## src/rtl/amba_axi4_lite_types_pkg.sv

```systemverilog
// Shared AXI4-Lite response codes and the address decode used by the slave front-end.
// The decode maps a bus address to a response code and a register index.
package amba_axi4_lite_types_pkg;

  localparam logic [1:0] AXI4_RESP_L_OKAY   = 2'b00;
  localparam logic [1:0] AXI4_RESP_L_SLVERR = 2'b10;
  localparam logic [1:0] AXI4_RESP_L_DECERR = 2'b11;

  typedef struct packed {
    logic [1:0]  resp;
    logic [31:0] index;
  } axi_decode_t;

  // Offsets are computed one bit wider than any bus address, so BASE_ADDR plus the window size cannot wrap.
  function automatic axi_decode_t axi_decode(input logic [63:0] addr,
                                             input logic [63:0] base_addr,
                                             input int unsigned n_regs,
                                             input int unsigned bytes_per_reg,
                                             input logic        busy);
    axi_decode_t r;
    logic [64:0] off;
    logic [64:0] win;
    logic [64:0] mask;
    off     = {1'b0, addr} - {1'b0, base_addr};
    win     = 65'(n_regs) * 65'(bytes_per_reg);
    mask    = 65'(bytes_per_reg) - 65'd1;
    r.index = 32'((bytes_per_reg == 8) ? (off >> 3) : (off >> 2));
    if ((addr < base_addr) || (off >= win)) begin
      r.resp = AXI4_RESP_L_DECERR;
    end else if ((off & mask) != '0) begin
      r.resp = AXI4_RESP_L_SLVERR;
    end else if (busy) begin
      r.resp = AXI4_RESP_L_SLVERR;
    end else begin
      r.resp = AXI4_RESP_L_OKAY;
    end
    return r;
  endfunction

endpackage

```

## src/rtl/amba_axi4_lite_slave_gen2_if.sv

```systemverilog
// AXI4-Lite bus bundle between a master and the gen2 slave front-end.
interface amba_axi4_lite_slave_gen2_if #(
  parameter int DATA_W = 32,
  parameter int ADDR_W = 32
);

  logic                  AWVALID;
  logic                  AWREADY;
  logic [ADDR_W-1:0]     AWADDR;
  logic [2:0]            AWPROT;
  logic                  WVALID;
  logic                  WREADY;
  logic [DATA_W-1:0]     WDATA;
  logic [DATA_W/8-1:0]   WSTRB;
  logic                  BVALID;
  logic                  BREADY;
  logic [1:0]            BRESP;
  logic                  ARVALID;
  logic                  ARREADY;
  logic [ADDR_W-1:0]     ARADDR;
  logic [2:0]            ARPROT;
  logic                  RVALID;
  logic                  RREADY;
  logic [DATA_W-1:0]     RDATA;
  logic [1:0]            RRESP;

  modport master (
    output AWVALID, AWADDR, AWPROT, WVALID, WDATA, WSTRB, BREADY,
           ARVALID, ARADDR, ARPROT, RREADY,
    input  AWREADY, WREADY, BVALID, BRESP, ARREADY, RVALID, RDATA, RRESP
  );

  modport slave (
    input  AWVALID, AWADDR, AWPROT, WVALID, WDATA, WSTRB, BREADY,
           ARVALID, ARADDR, ARPROT, RREADY,
    output AWREADY, WREADY, BVALID, BRESP, ARREADY, RVALID, RDATA, RRESP
  );

endinterface

```

## src/rtl/amba_axi4_lite_hold_reg.sv

```systemverilog
// One-entry holding register: a handshake loads it, the consumer clears it.
module amba_axi4_lite_hold_reg #(
  parameter int W = 32
) (
  input  logic         clk,
  input  logic         rst,
  input  logic         load,
  input  logic         clear,
  input  logic [W-1:0] d,
  output logic         full,
  output logic [W-1:0] q
);

  // Load only happens while empty and clear only while full, so the two never collide.
  always_ff @(posedge clk) begin
    if (rst) begin
      full <= 1'b0;
      q    <= '0;
    end else if (load) begin
      full <= 1'b1;
      q    <= d;
    end else if (clear) begin
      full <= 1'b0;
    end
  end

endmodule

```

## src/rtl/amba_axi4_lite_slave_gen2.sv

```systemverilog
// AXI4-Lite slave front-end: independent AW/W/AR holds feeding a register bank,
// with range/alignment/busy checks and responses held until the master accepts them.
module amba_axi4_lite_slave_gen2
  import amba_axi4_lite_types_pkg::*;
#(
  parameter int                DATA_W    = 32,
  parameter int                ADDR_W    = 32,
  parameter int                N_REGS    = 5,
  parameter logic [ADDR_W-1:0] BASE_ADDR = '0,
  parameter int                IDX_W     = $clog2(N_REGS)
) (
  input  logic                  ACLK,
  input  logic                  ARST,
  amba_axi4_lite_slave_gen2_if.slave bus,
  input  logic                  i_is_busy,
  output logic                  o_en_amba_write,
  output logic [IDX_W-1:0]      o_addr_wc,
  output logic [DATA_W-1:0]     o_data_wc,
  output logic [DATA_W/8-1:0]   o_strb,
  output logic                  o_en_amba_read,
  output logic [IDX_W-1:0]      o_addr_rc,
  input  logic [DATA_W-1:0]     i_data_rc
);

  localparam int SW = DATA_W / 8;

  logic                   aw_full;
  logic [ADDR_W-1:0]      aw_addr;
  logic                   w_full;
  logic [DATA_W+SW-1:0]   w_payload;
  logic                   ar_full;
  logic [ADDR_W-1:0]      ar_addr;

  logic                   w_exec;
  logic                   r_exec;
  logic                   w_ok;
  logic                   r_ok;
  axi_decode_t            wr_dec;
  axi_decode_t            rd_dec;

  logic                   b_valid;
  logic [1:0]             b_resp;
  logic                   r_valid;
  logic [1:0]             r_resp;
  logic [DATA_W-1:0]      r_data;

  logic                   unused_bits;

  amba_axi4_lite_hold_reg #(.W(ADDR_W)) u_aw_hold (
    .clk   (ACLK),
    .rst   (ARST),
    .load  (bus.AWVALID & bus.AWREADY),
    .clear (w_exec),
    .d     (bus.AWADDR),
    .full  (aw_full),
    .q     (aw_addr)
  );

  amba_axi4_lite_hold_reg #(.W(DATA_W + SW)) u_w_hold (
    .clk   (ACLK),
    .rst   (ARST),
    .load  (bus.WVALID & bus.WREADY),
    .clear (w_exec),
    .d     ({bus.WSTRB, bus.WDATA}),
    .full  (w_full),
    .q     (w_payload)
  );

  amba_axi4_lite_hold_reg #(.W(ADDR_W)) u_ar_hold (
    .clk   (ACLK),
    .rst   (ARST),
    .load  (bus.ARVALID & bus.ARREADY),
    .clear (r_exec),
    .d     (bus.ARADDR),
    .full  (ar_full),
    .q     (ar_addr)
  );

  assign bus.AWREADY = ~aw_full & ~ARST;
  assign bus.WREADY  = ~w_full  & ~ARST;
  assign bus.ARREADY = ~ar_full & ~ARST;

  // Busy is sampled in the exec cycle itself, so it feeds the decode combinationally.
  assign wr_dec = axi_decode(64'(aw_addr), 64'(BASE_ADDR), N_REGS, SW, i_is_busy);
  assign rd_dec = axi_decode(64'(ar_addr), 64'(BASE_ADDR), N_REGS, SW, i_is_busy);
  assign w_ok   = (wr_dec.resp == AXI4_RESP_L_OKAY);
  assign r_ok   = (rd_dec.resp == AXI4_RESP_L_OKAY);

  assign w_exec = aw_full & w_full & (~b_valid | bus.BREADY) & ~ARST;
  assign r_exec = ar_full & (~r_valid | bus.RREADY) & ~ARST;

  assign o_en_amba_write = w_exec & w_ok;
  assign o_addr_wc       = o_en_amba_write ? wr_dec.index[IDX_W-1:0] : '0;
  assign o_data_wc       = o_en_amba_write ? w_payload[DATA_W-1:0] : '0;
  assign o_strb          = o_en_amba_write ? w_payload[DATA_W+SW-1:DATA_W] : '0;

  assign o_en_amba_read  = r_exec & r_ok;
  assign o_addr_rc       = o_en_amba_read ? rd_dec.index[IDX_W-1:0] : '0;

  // A new exec may refill the B slot in the same cycle the master accepts the old response.
  always_ff @(posedge ACLK) begin
    if (ARST) begin
      b_valid <= 1'b0;
      b_resp  <= AXI4_RESP_L_OKAY;
    end else if (w_exec) begin
      b_valid <= 1'b1;
      b_resp  <= wr_dec.resp;
    end else if (bus.BREADY) begin
      b_valid <= 1'b0;
    end
  end

  always_ff @(posedge ACLK) begin
    if (ARST) begin
      r_valid <= 1'b0;
      r_resp  <= AXI4_RESP_L_OKAY;
      r_data  <= '0;
    end else if (r_exec) begin
      r_valid <= 1'b1;
      r_resp  <= rd_dec.resp;
      r_data  <= r_ok ? i_data_rc : '0;
    end else if (bus.RREADY) begin
      r_valid <= 1'b0;
    end
  end

  assign bus.BVALID = b_valid;
  assign bus.BRESP  = b_resp;
  assign bus.RVALID = r_valid;
  assign bus.RRESP  = r_resp;
  assign bus.RDATA  = r_data;

  assign unused_bits = ^{wr_dec.index[31:IDX_W], rd_dec.index[31:IDX_W], bus.AWPROT, bus.ARPROT};

endmodule

```

## src/flat_wrapper.sv

```systemverilog
// flat-port wrapper written by rule: the top's interface ports become plain ports
module amba_axi4_lite_slave_gen2_flat import amba_axi4_lite_types_pkg::*;
#(
  parameter int                DATA_W    = 32,
  parameter int                ADDR_W    = 32,
  parameter int                N_REGS    = 5,
  parameter logic [ADDR_W-1:0] BASE_ADDR = '0,
  parameter int                IDX_W     = $clog2(N_REGS)
)
  (ACLK, ARST, i_is_busy, o_en_amba_write, o_addr_wc, o_data_wc, o_strb, o_en_amba_read, o_addr_rc, i_data_rc, bus_AWVALID, bus_AWADDR, bus_AWPROT, bus_WVALID, bus_WDATA, bus_WSTRB, bus_BREADY, bus_ARVALID, bus_ARADDR, bus_ARPROT, bus_RREADY, bus_AWREADY, bus_WREADY, bus_BVALID, bus_BRESP, bus_ARREADY, bus_RVALID, bus_RDATA, bus_RRESP);
  amba_axi4_lite_slave_gen2_if #(.DATA_W(DATA_W), .ADDR_W(ADDR_W)) bus_i ();
  input  logic ACLK;
  input  logic ARST;
  input  logic i_is_busy;
  output logic o_en_amba_write;
  output logic [IDX_W-1:0] o_addr_wc;
  output logic [DATA_W-1:0] o_data_wc;
  output logic [DATA_W/8-1:0] o_strb;
  output logic o_en_amba_read;
  output logic [IDX_W-1:0] o_addr_rc;
  input  logic [DATA_W-1:0] i_data_rc;
  input wire logic [$bits(bus_i.AWVALID)-1:0] bus_AWVALID;
  input wire logic [$bits(bus_i.AWADDR)-1:0] bus_AWADDR;
  input wire logic [$bits(bus_i.AWPROT)-1:0] bus_AWPROT;
  input wire logic [$bits(bus_i.WVALID)-1:0] bus_WVALID;
  input wire logic [$bits(bus_i.WDATA)-1:0] bus_WDATA;
  input wire logic [$bits(bus_i.WSTRB)-1:0] bus_WSTRB;
  input wire logic [$bits(bus_i.BREADY)-1:0] bus_BREADY;
  input wire logic [$bits(bus_i.ARVALID)-1:0] bus_ARVALID;
  input wire logic [$bits(bus_i.ARADDR)-1:0] bus_ARADDR;
  input wire logic [$bits(bus_i.ARPROT)-1:0] bus_ARPROT;
  input wire logic [$bits(bus_i.RREADY)-1:0] bus_RREADY;
  output wire logic [$bits(bus_i.AWREADY)-1:0] bus_AWREADY;
  output wire logic [$bits(bus_i.WREADY)-1:0] bus_WREADY;
  output wire logic [$bits(bus_i.BVALID)-1:0] bus_BVALID;
  output wire logic [$bits(bus_i.BRESP)-1:0] bus_BRESP;
  output wire logic [$bits(bus_i.ARREADY)-1:0] bus_ARREADY;
  output wire logic [$bits(bus_i.RVALID)-1:0] bus_RVALID;
  output wire logic [$bits(bus_i.RDATA)-1:0] bus_RDATA;
  output wire logic [$bits(bus_i.RRESP)-1:0] bus_RRESP;
  assign bus_i.AWVALID = bus_AWVALID;
  assign bus_i.AWADDR = bus_AWADDR;
  assign bus_i.AWPROT = bus_AWPROT;
  assign bus_i.WVALID = bus_WVALID;
  assign bus_i.WDATA = bus_WDATA;
  assign bus_i.WSTRB = bus_WSTRB;
  assign bus_i.BREADY = bus_BREADY;
  assign bus_i.ARVALID = bus_ARVALID;
  assign bus_i.ARADDR = bus_ARADDR;
  assign bus_i.ARPROT = bus_ARPROT;
  assign bus_i.RREADY = bus_RREADY;
  assign bus_AWREADY = bus_i.AWREADY;
  assign bus_WREADY = bus_i.WREADY;
  assign bus_BVALID = bus_i.BVALID;
  assign bus_BRESP = bus_i.BRESP;
  assign bus_ARREADY = bus_i.ARREADY;
  assign bus_RVALID = bus_i.RVALID;
  assign bus_RDATA = bus_i.RDATA;
  assign bus_RRESP = bus_i.RRESP;
  amba_axi4_lite_slave_gen2 #(.DATA_W(DATA_W), .ADDR_W(ADDR_W), .N_REGS(N_REGS), .BASE_ADDR(BASE_ADDR), .IDX_W(IDX_W)) u_core (.ACLK(ACLK), .ARST(ARST), .bus(bus_i), .i_is_busy(i_is_busy), .o_en_amba_write(o_en_amba_write), .o_addr_wc(o_addr_wc), .o_data_wc(o_data_wc), .o_strb(o_strb), .o_en_amba_read(o_en_amba_read), .o_addr_rc(o_addr_rc), .i_data_rc(i_data_rc));
endmodule
```

## config.mk

```make
export PLATFORM = asap7
export DESIGN_NAME = amba_axi4_lite_slave_gen2_flat
export DESIGN_NICKNAME = d
export VERILOG_FILES = /design/src/rtl/amba_axi4_lite_types_pkg.sv /design/src/rtl/amba_axi4_lite_slave_gen2_if.sv /design/src/rtl/amba_axi4_lite_hold_reg.sv /design/src/rtl/amba_axi4_lite_slave_gen2.sv /design/src/flat_wrapper.sv
export SDC_FILE = /design/constraint.sdc
export NUM_CORES = 1
export LEC_CHECK = 0
export BUFFER_PORTS_ARGS = -buffer_cell BUFx4_ASAP7_75t_R
export CAP_MARGIN = 25
export CORE_MARGIN = 1.2
export CORE_UTILIZATION = 40
export CORNER = TC
export DETAILED_ROUTE_END_ITERATION = 8
export PLACE_DENSITY = 0.66
export SETUP_SLACK_MARGIN = 30.0
export SYNTH_ARGS = -nofsm -noshare
export SYNTH_HDL_FRONTEND = slang
export SYNTH_SLANG_ARGS = --single-unit
```

## constraint.sdc

```tcl
# times in ps, capacitances in fF
create_clock -name ACLK -period 422 [get_ports ACLK]
set_input_delay 21.1 -clock ACLK [delete_from_list [all_inputs] [get_ports ACLK]]
set_output_delay 21.1 -clock ACLK [all_outputs]
set_load 1 [all_outputs]
```

Word level (Yosys, flattened, before mapping)

Index checks and enable logic that the tools add are counted.

Flip-flop bits (word level): 141
Input port bits: 146
Logic and storage cells: 62

$lt $le $gt $ge: 2
Mux-type cells: 19
Bitwise operators: 21
Reduce and logical (&&, ||, !) cells: 9

Operators with widths:

| operator                                                            | count |
|---|---|
| nonzero test 65 bit                                                 | 2 |
| greater-or-equal comparator 32 x 5 -> 1 bit (second input constant) | 2 |
| two-way mux 32 bit                                                  | 2 |
| AND 1 bit                                                           | 13 |
| two-way mux 2 bit                                                   | 5 |
| nonzero test 2 bit                                                  | 5 |
| two-way mux 1 bit                                                   | 9 |
| two-way mux 3 bit                                                   | 2 |
| NOT 1 bit                                                           | 6 |
| logical NOT 2 bit                                                   | 2 |
| two-way mux 4 bit                                                   | 1 |
| OR 1 bit                                                            | 2 |

Logic depth before layout (Yosys ltp)

Gate-level depths: netlist of run 1.

Word-level depth: 6
Gate-level depth with buffers: 6
Mapped depth without buffers: 4

Modules after synthesis

From an unflattened synthesis of run 1, not the netlist that was laid out.

Cell total of the unflattened synthesis: 773
Area total of the unflattened synthesis: 97.628 µm²

Modules (own cells, without submodules):

| module                                          | instances | cells an instance | area each (µm²) | sequential area each (µm²) |
|---|---|---|---|---|
| amba_axi4_lite_hold_reg at u_core.u_ar_hold ... | 2         | 175               | 22.089          | 9.623 |
| amba_axi4_lite_slave_gen2                       | 1         | 227               | 28.096          | 11.081 |
| amba_axi4_lite_hold_reg at u_core.u_w_hold      | 1         | 196               | 25.355          | 10.789 |

Worst setup path after synthesis of run 1

No wires, ideal clock.

Kind: register to output
From: register u_core.u_ar_hold.q[5]
To: output o_addr_rc[0]
Data arrival time: 235.1 ps
Required time: 400.9 ps
Path slack: 165.8 ps
Cell stages (with the launch flop): 7
Path buffers: 2
Cell sequence: DFFHQNx1 > AND4x1 > AND5x1 > AND4x1 > BUFx6f > BUFx12f > AND3x2

Longest elaborated chain between the ends: 5

RTL lines:

| what                                        | RTL line                        | source |
|---|---|---|
| start: declaration                          | amba_axi4_lite_hold_reg.sv:11   | `output logic [W-1:0] q` |
| start signal: assignment                    | amba_axi4_lite_hold_reg.sv:18   | `q <= '0;` |
| start signal: assignment                    | amba_axi4_lite_hold_reg.sv:21   | `q <= d;` |
| greater-or-equal comparator 32 x 5 -> 1 bit | amba_axi4_lite_types_pkg.sv:28  | `if ((addr < base_addr) \|\| (off >= win)) begin` |
| two-way mux 2 bit                           | amba_axi4_lite_types_pkg.sv:28  |  |
| logical NOT 2 bit                           | amba_axi4_lite_slave_gen2.sv:87 | `assign r_ok = (rd_dec.resp == AXI4_RESP_L_OKAY);` |
| AND 1 bit                                   | amba_axi4_lite_slave_gen2.sv:97 | `assign o_en_amba_read = r_exec & r_ok;` |
| two-way mux 3 bit                           | amba_axi4_lite_slave_gen2.sv:98 | `assign o_addr_rc = o_en_amba_read ? rd_dec.index[IDX_W-1:0] : '0;` |
| end: declaration                            | flat_wrapper.sv:20              | `output logic [IDX_W-1:0] o_addr_rc;` |

Every way passes these cells.

Worst setup path after layout of run 1

From: register u_core.b_valid (netlist: u_core.bus.BVALID)
To: output o_addr_wc[1]

Longest elaborated chain between the ends: 6

RTL lines:

| what                     | RTL line                         | source |
|---|---|---|
| start: declaration       | amba_axi4_lite_slave_gen2.sv:41  | `logic b_valid;` |
| start signal: assignment | amba_axi4_lite_slave_gen2.sv:103 | `b_valid <= 1'b0;` |
| start signal: assignment | amba_axi4_lite_slave_gen2.sv:106 | `b_valid <= 1'b1;` |
| start signal: assignment | amba_axi4_lite_slave_gen2.sv:109 | `b_valid <= 1'b0;` |
| NOT 1 bit                | amba_axi4_lite_slave_gen2.sv:89  | `assign w_exec = aw_full & w_full & (~b_valid \| bus.BREADY) & ~ARST;` |
| OR 1 bit                 | amba_axi4_lite_slave_gen2.sv:89  |  |
| AND 1 bit (2 in a row)   | amba_axi4_lite_slave_gen2.sv:89  |  |
| AND 1 bit                | amba_axi4_lite_slave_gen2.sv:92  | `assign o_en_amba_write = w_exec & w_ok;` |
| two-way mux 3 bit        | amba_axi4_lite_slave_gen2.sv:93  | `assign o_addr_wc = o_en_amba_write ? wr_dec.index[IDX_W-1:0] : '0;` |
| end: declaration         | flat_wrapper.sv:16               | `output logic [IDX_W-1:0] o_addr_wc;` |

Every way passes these cells.

==> flow_metrics.tcl, run 1 <==
set metrics [dict create \
    critPathKind "reg -> out" \
    min-delay-start "bus_WDATA[26]" \
    worstSetupStartpointType "flip-flop" \
    synth_comb_area_leader "compound AO/OA/AOI/OAI gates" \
    path_buf_inv 1 \
    wl_per_cell_um 1.895 \
    synth_ff_type "DFFHQNx1" \
    routed_wl_mm 2.480 \
    gr-total-overflow 0 \
    synthTopCellsByCount "141 x DFFHQNx1, 103 x OA21x2, 101 x OAI21x1" \
    gp_congestion 0.5320 \
    ys_seq_area_share_pct 48.71 \
    maxSlewViolCount 0 \
    ir_drop_v 0.002992 \
    cp.arrival_ps 357 \
    p_leak_uw 0.1404 \
    worstMarginPinSlew_ps 255.8 \
    crit_path_max_incr_delay_ps 74 \
    drtIter0Drc 153 \
    synth_top_cell_by_area "DFFHQNx1" \
    cp_cell_sequence "OR2x2 > AND4x1 > AND4x2 > AND3x1 > BUFx4" \
    fin_tns_setup_ps 0 \
    post_synth.cell_area_avg_um2 0.1386 \
    dpl_cell_area_um2 106.7 \
    clock_path_buffers 2 \
    yosys.cell_count.top_type "DFFHQNx1" \
    syn_inst 609 \
    clock-sinks 141 \
    synthXorXnorAreaFrac_pct 0 \
    die_area_um2 286.5 \
    numPortBuffers 224 \
    detail-route-antenna-nets 0 \
    synth_cell_types 27 \
    synth_fp_nets 755 \
    maxSlewHeadroom_pct 20.08 \
    r2r_start "u_core.u_ar_hold.q[20]" \
    die_w_um 16.93 \
    viasPerCell 6.252 \
    first_global_vias 7057 \
    drc_errors 0 \
    fin_nets 1336 \
    core.rowCount 53 \
    design_area_um2 141.4 \
    dp_hpwl_mm 1.465 \
    grt_max_degree 111 \
    finalHoldViolCount 0 \
    clk_pin_slew_ps 15 \
    cts_root_buf "BUFx4" \
    diodes 0 \
    drive_gt1_share_pct 64.92 \
    cts_tree "built" \
    yosys.area_share.simple_pct 8.896 \
    synth.top_cell.area_share_pct 48.71 \
    grt_pass1_wl_mm 3.385 \
    final_cell_count_no_fill 1309 \
    fin_skew_ps 6.128 \
    setup_viol 0 \
    hp-class "in -> reg" \
    die_y_um 16.93 \
    clk_latency_ps 84 \
    crit_fanout 21 \
    min_period_ps 377.9 \
    vias 8184 \
    status "finished clean" \
    reg2reg_setup_slack_ps 103 \
    powerDensity_nw_per_um2 7922 \
    slowest_stage "AND4x2" \
    synth-seq-cells 141 \
    critPathTopFamily "simple AND/OR/NAND/NOR gates" \
    syn-cell-area_um2 84.40 \
    critPathRequiredTime_ps 401 \
    dp_cells 893 \
    synth-async-reset-ratio_pct 0 \
    track_usage_pct 9.170 \
    ys_warn_count 1 \
    io_pins 231 \
    synthAdderAreaFrac_pct 0 \
    syn2layout_area_growth_pct 67.49 \
    synth_area_leaders "DFFHQNx1 49%, OAI21x1 14%, OA21x2 12%" \
    cp-end-kind "primary output" \
    cp-startpoint "u_core.bus.BVALID" \
    drv_cap 0 \
    cts_setup_buffers 0 \
    rsz0062_at_grt "true" \
    fmax_mhz 2646 \
    initial_core_util_pct 40.76 \
    first_pass_iters 4 \
    h-tree-depth 4 \
    core_area_um2 207.1 \
    cts_buffers 17 \
    post-route-period-util_pct 89.54 \
    synth_compound_area_share_pct 32.65 \
]
sequential cells by signal (all words and copies together), names as in the netlist:
register and count:
u_core.u_aw_hold.full 1, u_core.bus.RVALID 1, u_core.bus.RRESP 2, u_core.u_ar_hold.q 32
u_core.u_w_hold.q 36, u_core.u_ar_hold.full 1, u_core.u_aw_hold.q 32, u_core.bus.RDATA 32
u_core.bus.BVALID 1, u_core.bus.BRESP 2, u_core.u_w_hold.full 1
what timing repair did:
| item | in CTS | in global routing |
|---|---|---|
| gates cloned | 2 | 3 |
| hold buffers | 186 | 193 |
| pin swaps | 2 | 3 |
| resized for setup | 3 | 2 |
| setup endpoints to repair | 44 | 43 |
| endpoints found under the hold margin | 139 | 112 |
cells by family (layout without fill, tap and decap cells):
logic type | Yosys count | after routing
compound gates | 246 | 246
flops | 141 | 141
buf+inv | 141 | 730
simple gates | 81 | 86
per-layer routing:
| layer | global-route usage (%) | wire length, um | up-vias |
|---|---|---|---|
| M1 | - | - | 3284 |
| M2 | 19.15 | 848 | 4243 |
| M3 | 18.44 | 1245 | 531 |
| M4 | 3.850 | 254 | 126 |
| M5 | 3.370 | 132 | 0 |
| M6 | 0 | 0 | 0 |
| M7 | 0 | 0 | - |
metrics by stage:
stage / setup slack [ps] / hold WS, ps / util, % / total power [uW]
floorplan: 165.8 / 28.40 / - / 565.1
global placement: 93.96 / 55.71 / 51.53 / 608.6
detailed placement: 91.63 / 56.06 / 51.53 / 611.5
CTS: 33.01 / -33.30 / 61.31 / 1089
global route: 29.17 / -0.05072 / 68.26 / 1148
finish: 44.12 / 4.204 / 68.26 / 1120
layout by cell type (no fill, tap or decap), types with 3 or more instances in the layout:
cell / count
AND2x2: 6
AND3x1: 41
AND3x2: 3
AND4x1: 11
AND4x2: 8
AND5x1: 4
AO32x1: 18
AO32x2: 14
BUFx10: 19
BUFx2: 380
BUFx24: 3
BUFx3: 3
BUFx4: 225
BUFx6f: 3
DFFHQNx1: 141
INVx1: 89
OA211x2: 3
OA21x2: 103
OAI21x1: 101
OR3x1: 7
layout make-up:
| type | count | area, um2 |
|---|---|---|
| repair buffers | 609 | 51.19 |
| multi-input cells | 332 | 35.65 |
| inverters | 89 | 3.893 |
| well taps | 106 | 3.091 |
| fillers | 911 | 65.73 |
| flip-flops and latches | 141 | 41.12 |
| clock buffers | 26 | 5.599 |
| clock inverters | 6 | 0.8311 |
tightest hold or removal path, delay by kind of cell:
kind | cells | cell delay [ps]
buffers and inverters | 3 | 57
AOI/OAI and AO/OA | 1 | 22
power by group:
group | total (uW) | switching [uW] | internal [uW] | leakage [uW]
Sequential | 462 | 25.1 | 437 | 0.0318
Combinational | 206 | 73.7 | 132 | 0.0994
Clock | 451 | 166 | 285 | 0.00922
final timing paths:
check                          endpoint  cells past startpoint
hold / removal    u_core.u_w_hold.q[26]                      4
hold reg to reg     u_core.bus.BRESP[1]                      1
setup reg to reg    u_core.bus.RDATA[2]                      6
setup / recovery           o_addr_wc[1]                      5
(Power assumes the default switching activity.)
==> run 2: changes to the inputs <==
- CTS_BUF_LIST: unset -> BUFx16f_ASAP7_75t_R
==> run 2 against run 1 <==
- power up 2.3%
- setup slack improved by 4.7 ps
- utilization shrank 8.2 points
- sequential cell count unchanged
- count of clock-buffer cells in the layout shrank 6
- non-clock buffer count decreased by 245
- first-iteration DRC count rose by 5.2%
- sequential power about the same
- clock skew decreased by 0.12 ps
- largest cell class is now sequential cells
==> flow_metrics.tcl, run 2 (synthesis gave the netlist of run 1 again) <==
set metrics [dict create \
    status "finished clean" \
    drc_errors 0 \
    detail-route-antenna-nets 0 \
    worst_path_most_repeated_cell "AND4x1" \
    dp_cells 893 \
    min_period_ps 373.1 \
    die_area_um2 286.5 \
    seq_power_share_pct 40.5 \
    cp.arrival_ps 352 \
    hp-class "in -> reg" \
    clock-sinks 141 \
    finalHoldViolCount 0 \
    path_buf_inv 1 \
    critPathKind "reg -> out" \
    crit_fanout 20 \
    maxSlewHeadroom_pct 27.71 \
    setup_viol 0 \
    numPortBuffers 224 \
    cp_cell_sequence "OR2x2 > AND4x1 > AND4x1 > AND3x1 > BUFx4" \
    regMostFlops "u_core.u_w_hold.q" \
    cts_buffers 17 \
    first_global_vias 6794 \
    swShare_pct 23.63 \
    cts_tree "built" \
    first_pass_iters 4 \
    p_clk_share_pct 45.4 \
    wl_per_cell_um 1.986 \
    fin_skew_ps 6.004 \
    grt_pass1_wl_mm 3.327 \
    cp-end-kind "primary output" \
    grt_max_degree 111 \
    core.rowCount 53 \
    final_cell_count_no_fill 1061 \
    post-route-period-util_pct 88.42 \
    gp_congestion 0.5320 \
    critPathTopFamily "simple AND/OR/NAND/NOR gates" \
    syn2layout_area_growth_pct 47.26 \
    drive_gt1_share_pct 55.60 \
    worstMarginPinSlew_ps 231.3 \
    slowest_stage "AND4x1" \
    layout_common_cells "224 x BUFx4, 141 x DFFHQNx1, 134 x BUFx2, 103 x OA21x2, 101 x OAI21x1" \
    cts_root_buf "BUFx16f" \
    powerDensity_nw_per_um2 9214 \
    fin_nets 1088 \
    diodes 0 \
    gr-total-overflow 0 \
    dp_hpwl_mm 1.465 \
    rsz0062_at_grt "false" \
    routed_wl_mm 2.107 \
    clk_pin_slew_ps 11 \
    internal_power_uw 874.5 \
    ir_drop_v 0.004138 \
    p_switching_uw 270.7 \
    initial_core_util_pct 40.76 \
    io_pins 231 \
    h-tree-depth 4 \
    clk_latency_ps 60 \
    crit_path_max_incr_delay_ps 94 \
    fmax_mhz 2680 \
    vias 6902 \
    core_area_um2 207.1 \
    p_leak_uw 0.1242 \
    die_w_um 16.93 \
    final_common_cell "BUFx4" \
    maxSlewViolCount 0 \
    drtIter0Drc 161 \
    cts_setup_buffers 0 \
    critPathRequiredTime_ps 401 \
    combPwrFrac_pct 14.0 \
    viasPerCell 6.505 \
    worstSetupStartpointType "flip-flop" \
    clock_path_buffers 2 \
    track_usage_pct 8.918 \
    drv_cap 0 \
    fin_tns_setup_ps 0 \
    largest_reg_flops 36 \
    die_y_um 16.93 \
]
==> run 2: power by group through the flow <==
stage / clock network [uW] / registers, uW / logic [uW]
2_1_floorplan: 0 / 471 / 94.4
5_1_grt: 540 / 466 / 168
6_report: 520 / 464 / 161
3_5_place_dp: 0 / 474 / 138
4_1_cts: 527 / 464 / 160
3_3_place_gp: 0 / 473 / 136
==> run 2: final timing paths <==
path / start / endpoint / slack (ps) / cells past startpoint
max: u_core.bus.BVALID / o_data_wc[14] / 49 / 5
min: bus_AWVALID / u_core.u_aw_hold.full / 4 / 2
max reg2reg: u_core.u_ar_hold.q[23] / u_core.bus.RDATA[26] / 92 / 5
min reg2reg: u_core.bus.BRESP[1] / u_core.bus.BRESP[1] / 63 / 1
==> run 2: routing by layer <==
| layer | track usage, % | up-vias | routed length (um) |
|---|---|---|---|
| M4 | 3.343 | 130 | 208 |
| M3 | 17.85 | 423 | 1023 |
| M6 | 0 | 0 | 0 |
| M1 | - | 2779 | - |
| M5 | 3.129 | 2 | 98 |
| M7 | 0 | - | 0 |
| M2 | 19.23 | 3568 | 776 |
==> run 2: stage by stage <==
stage                     cell area (um2)  total power (uW)  worst slack, ps  util (%)  hold WS (ps)
after detailed placement            106.7             611.5            91.63     51.53         56.06
after global placement              106.7             608.6            93.96     51.53         55.71
final                               124.3              1145            48.87     60.02         4.143
after CTS                           124.2              1151            39.18     59.97        0.7167
after global routing                124.3              1175            38.18     60.02         2.259
after floorplan                     84.40             565.1            165.8         -         28.40
==> run 2: final cells by class <==
type,count,area [um2]
multi-input cells,329,35.28
clock buffers,20,6.415
well taps,106,3.091
fillers,973,82.80
clock inverters,12,1.166
flip-flops and latches,141,41.12
inverters,89,3.893
repair buffers,364,33.33
==> run 2: timing repair <==
item / in CTS / in global routing
endpoints found under the setup margin: 32 / 15
resized for setup: 1 / 0
pin swaps: 1 / 1
hold buffers: 134 / 0
cloned: 1 / 1
endpoints found under the hold margin: 133 / 0
==> run 3: changes to the inputs <==
- BUFFER_PORTS_ARGS: -buffer_cell BUFx4_ASAP7_75t_R -> unset
- DONT_BUFFER_PORTS: unset -> 1
- PLACE_DENSITY: 0.66 -> unset
==> run 3 against run 2 <==
- critical path type unchanged
- critical endpoint is now o_data_wc[23]
- die area unchanged
- critical path depth down 1
- worst hold slack worse by 2.5 ps
==> flow_metrics.tcl, run 3 (synthesis gave the netlist of run 1 again) <==
set metrics [dict create \
    drive_gt1_share_pct 51.54 \
    clock-sinks 141 \
    die_w_um 16.93 \
    hp-class "in -> reg" \
    crit_fanout 42 \
    rr_worst_depth 6 \
    critPathRequiredTime_ps 401 \
    die_y_um 16.93 \
    wl_per_cell_um 2.048 \
    first_global_vias 5818 \
    cp.arrival_ps 355 \
    cts_resized 0 \
    worstMarginPinSlew_ps 185.5 \
    finalHoldViolCount 0 \
    p_leak_uw 0.1010 \
    drtIter0Drc 141 \
    cp_cell_sequence "AND4x1 > AND5x1 > AND4x2 > AND3x1" \
    core_area_um2 207.1 \
    path_depth 4 \
    cp-end-kind "primary output" \
    grt_pass1_wl_mm 2.867 \
    reg2reg_setup_slack_ps 121 \
    detail-route-antenna-nets 0 \
    fin_nets 1009 \
    slowest_stage "AND4x2" \
    post-route-period-util_pct 89.18 \
    numPortBuffers 0 \
    vias 6535 \
    critPathKind "reg -> out" \
    m2_length_um 696 \
    final_cell_count_no_fill 981 \
    fin_skew_ps 6.283 \
    utilization_pct 53.72 \
    crit_path_max_incr_delay_ps 93 \
    status "finished clean" \
    min_period_ps 376.4 \
    clock_path_buffers 2 \
    hold_end "u_core.u_aw_hold.q[18]" \
    r2r_start "u_core.u_ar_hold.q[20]" \
    dp_hpwl_mm 1.296 \
    drc_errors 0 \
    grt_max_degree 112 \
    core.rowCount 53 \
    whs_path_depth 3 \
    cts_setup_buffers 0 \
    m3_length_um 966 \
    track_usage_pct 7.781 \
    routed_wl_mm 2.009 \
    ir_drop_v 0.004239 \
    dp_cells 667 \
    initial_core_util_pct 40.76 \
    cts_root_buf "BUFx16f" \
    worstSetupStartpointType "flip-flop" \
    final_common_cell "BUFx2" \
    path_buf_inv 0 \
    cts_buffers 17 \
    postCtsHoldBufs 141 \
    powerDensity_nw_per_um2 10010 \
    diodes 0 \
    rsz0062_at_grt "false" \
    min-delay-start "bus_AWADDR[18]" \
    cts_tree "built" \
    drv_cap 0 \
    m4RoutedLength_um 236 \
    io_pins 231 \
    r2r_end "u_core.bus.RDATA[24]" \
    clk_latency_ps 61 \
    gr-total-overflow 0 \
    viasPerCell 6.662 \
    syn2layout_area_growth_pct 31.80 \
    setup_viol 0 \
    critPathTopFamily "simple AND/OR/NAND/NOR gates" \
    largest_reg_flops 36 \
    first_pass_iters 2 \
    maxSlewViolCount 0 \
    regMostFlops "u_core.u_w_hold.q" \
    h-tree-depth 4 \
    die_area_um2 286.5 \
    fin_tns_setup_ps 0 \
    dp_slack_ps 115.3 \
    gp_congestion 0.5369 \
    maxSlewHeadroom_pct 42.02 \
    fmax_mhz 2657 \
    clk_pin_slew_ps 13 \
    layout_common_cells "283 x BUFx2, 141 x DFFHQNx1, 103 x OA21x2, 101 x OAI21x1, 91 x INVx1" \
    fin_ws_ps 45.65 \
]
run 3: changes by cell type in the layout (fill, tap and decap cells not counted), moves of 2 or more:
| cell | before | now |
|---|---|---|
| INVx3 | 1 | 4 |
| BUFx2 | 134 | 283 |
| BUFx3 | 3 | 1 |
| BUFx4 | 224 | 0 |
run 3: per-stage QoR:
| step | instance area, um2 | total power (uW) | hold slack (ps) |
|---|---|---|---|
| after global routing | 111.2 | 1142 | 0.2255 |
| final | 111.2 | 1113 | 1.605 |
| after detailed placement | 83.69 | 565.9 | 30.33 |
| after floorplan | 84.40 | 565.1 | 28.40 |
| after global placement | 83.69 | 563.6 | 29.61 |
| after CTS | 100.9 | 1093 | -31.62 |
run 3: worst max path at each step:
stage | from | endpoint | slack, ps
CTS | u_core.u_aw_hold.q[13] | o_data_wc[26] | 48
global placement | u_core.u_aw_hold.q[30] | o_data_wc[25] | 120
detailed placement | u_core.u_aw_hold.q[13] | o_data_wc[26] | 115
global route | u_core.u_aw_hold.q[13] | o_data_wc[23] | 37
floorplan | u_core.u_ar_hold.q[5] | o_addr_rc[0] | 166
finish | u_core.u_aw_hold.q[13] | o_data_wc[23] | 46
run 3: worst reg2reg max path, delay by kind of cell, from the launching register on:
kind	cells	stage delay, ps
simple gates	3	114
flops	1	57
buf+inv	2	64
compound gates	1	52
run 3: power breakdown:
group | switching (uW) | total [uW] | internal [uW]
Combinational | 57.0 | 151 | 93.6
Clock | 182 | 498 | 316
Sequential | 24.4 | 464 | 440
Total | 264 | 1110 | 849
run 3: area by class of cell:
type | count | area [um2]
Fill cell | 981 | 95.85
Sequential cell | 141 | 41.12
Multi-Input combinational cell | 327 | 35.06
Timing Repair Buffer | 287 | 21.16
Clock buffer | 19 | 6.094
Inverter | 89 | 3.893
Tap cell | 106 | 3.091
Clock inverter | 12 | 0.8311
run 3: routing by layer:
metal | track usage, % | vias up | part of all wire, %
M7 | 0 | - | 0
M4 | 4.357 | 127 | 12
M1 | - | 2614 | -
M2 | 15.69 | 3367 | 35
M5 | 3.996 | 0 | 5.5
M6 | 0 | 0 | 0
M3 | 14.44 | 427 | 48
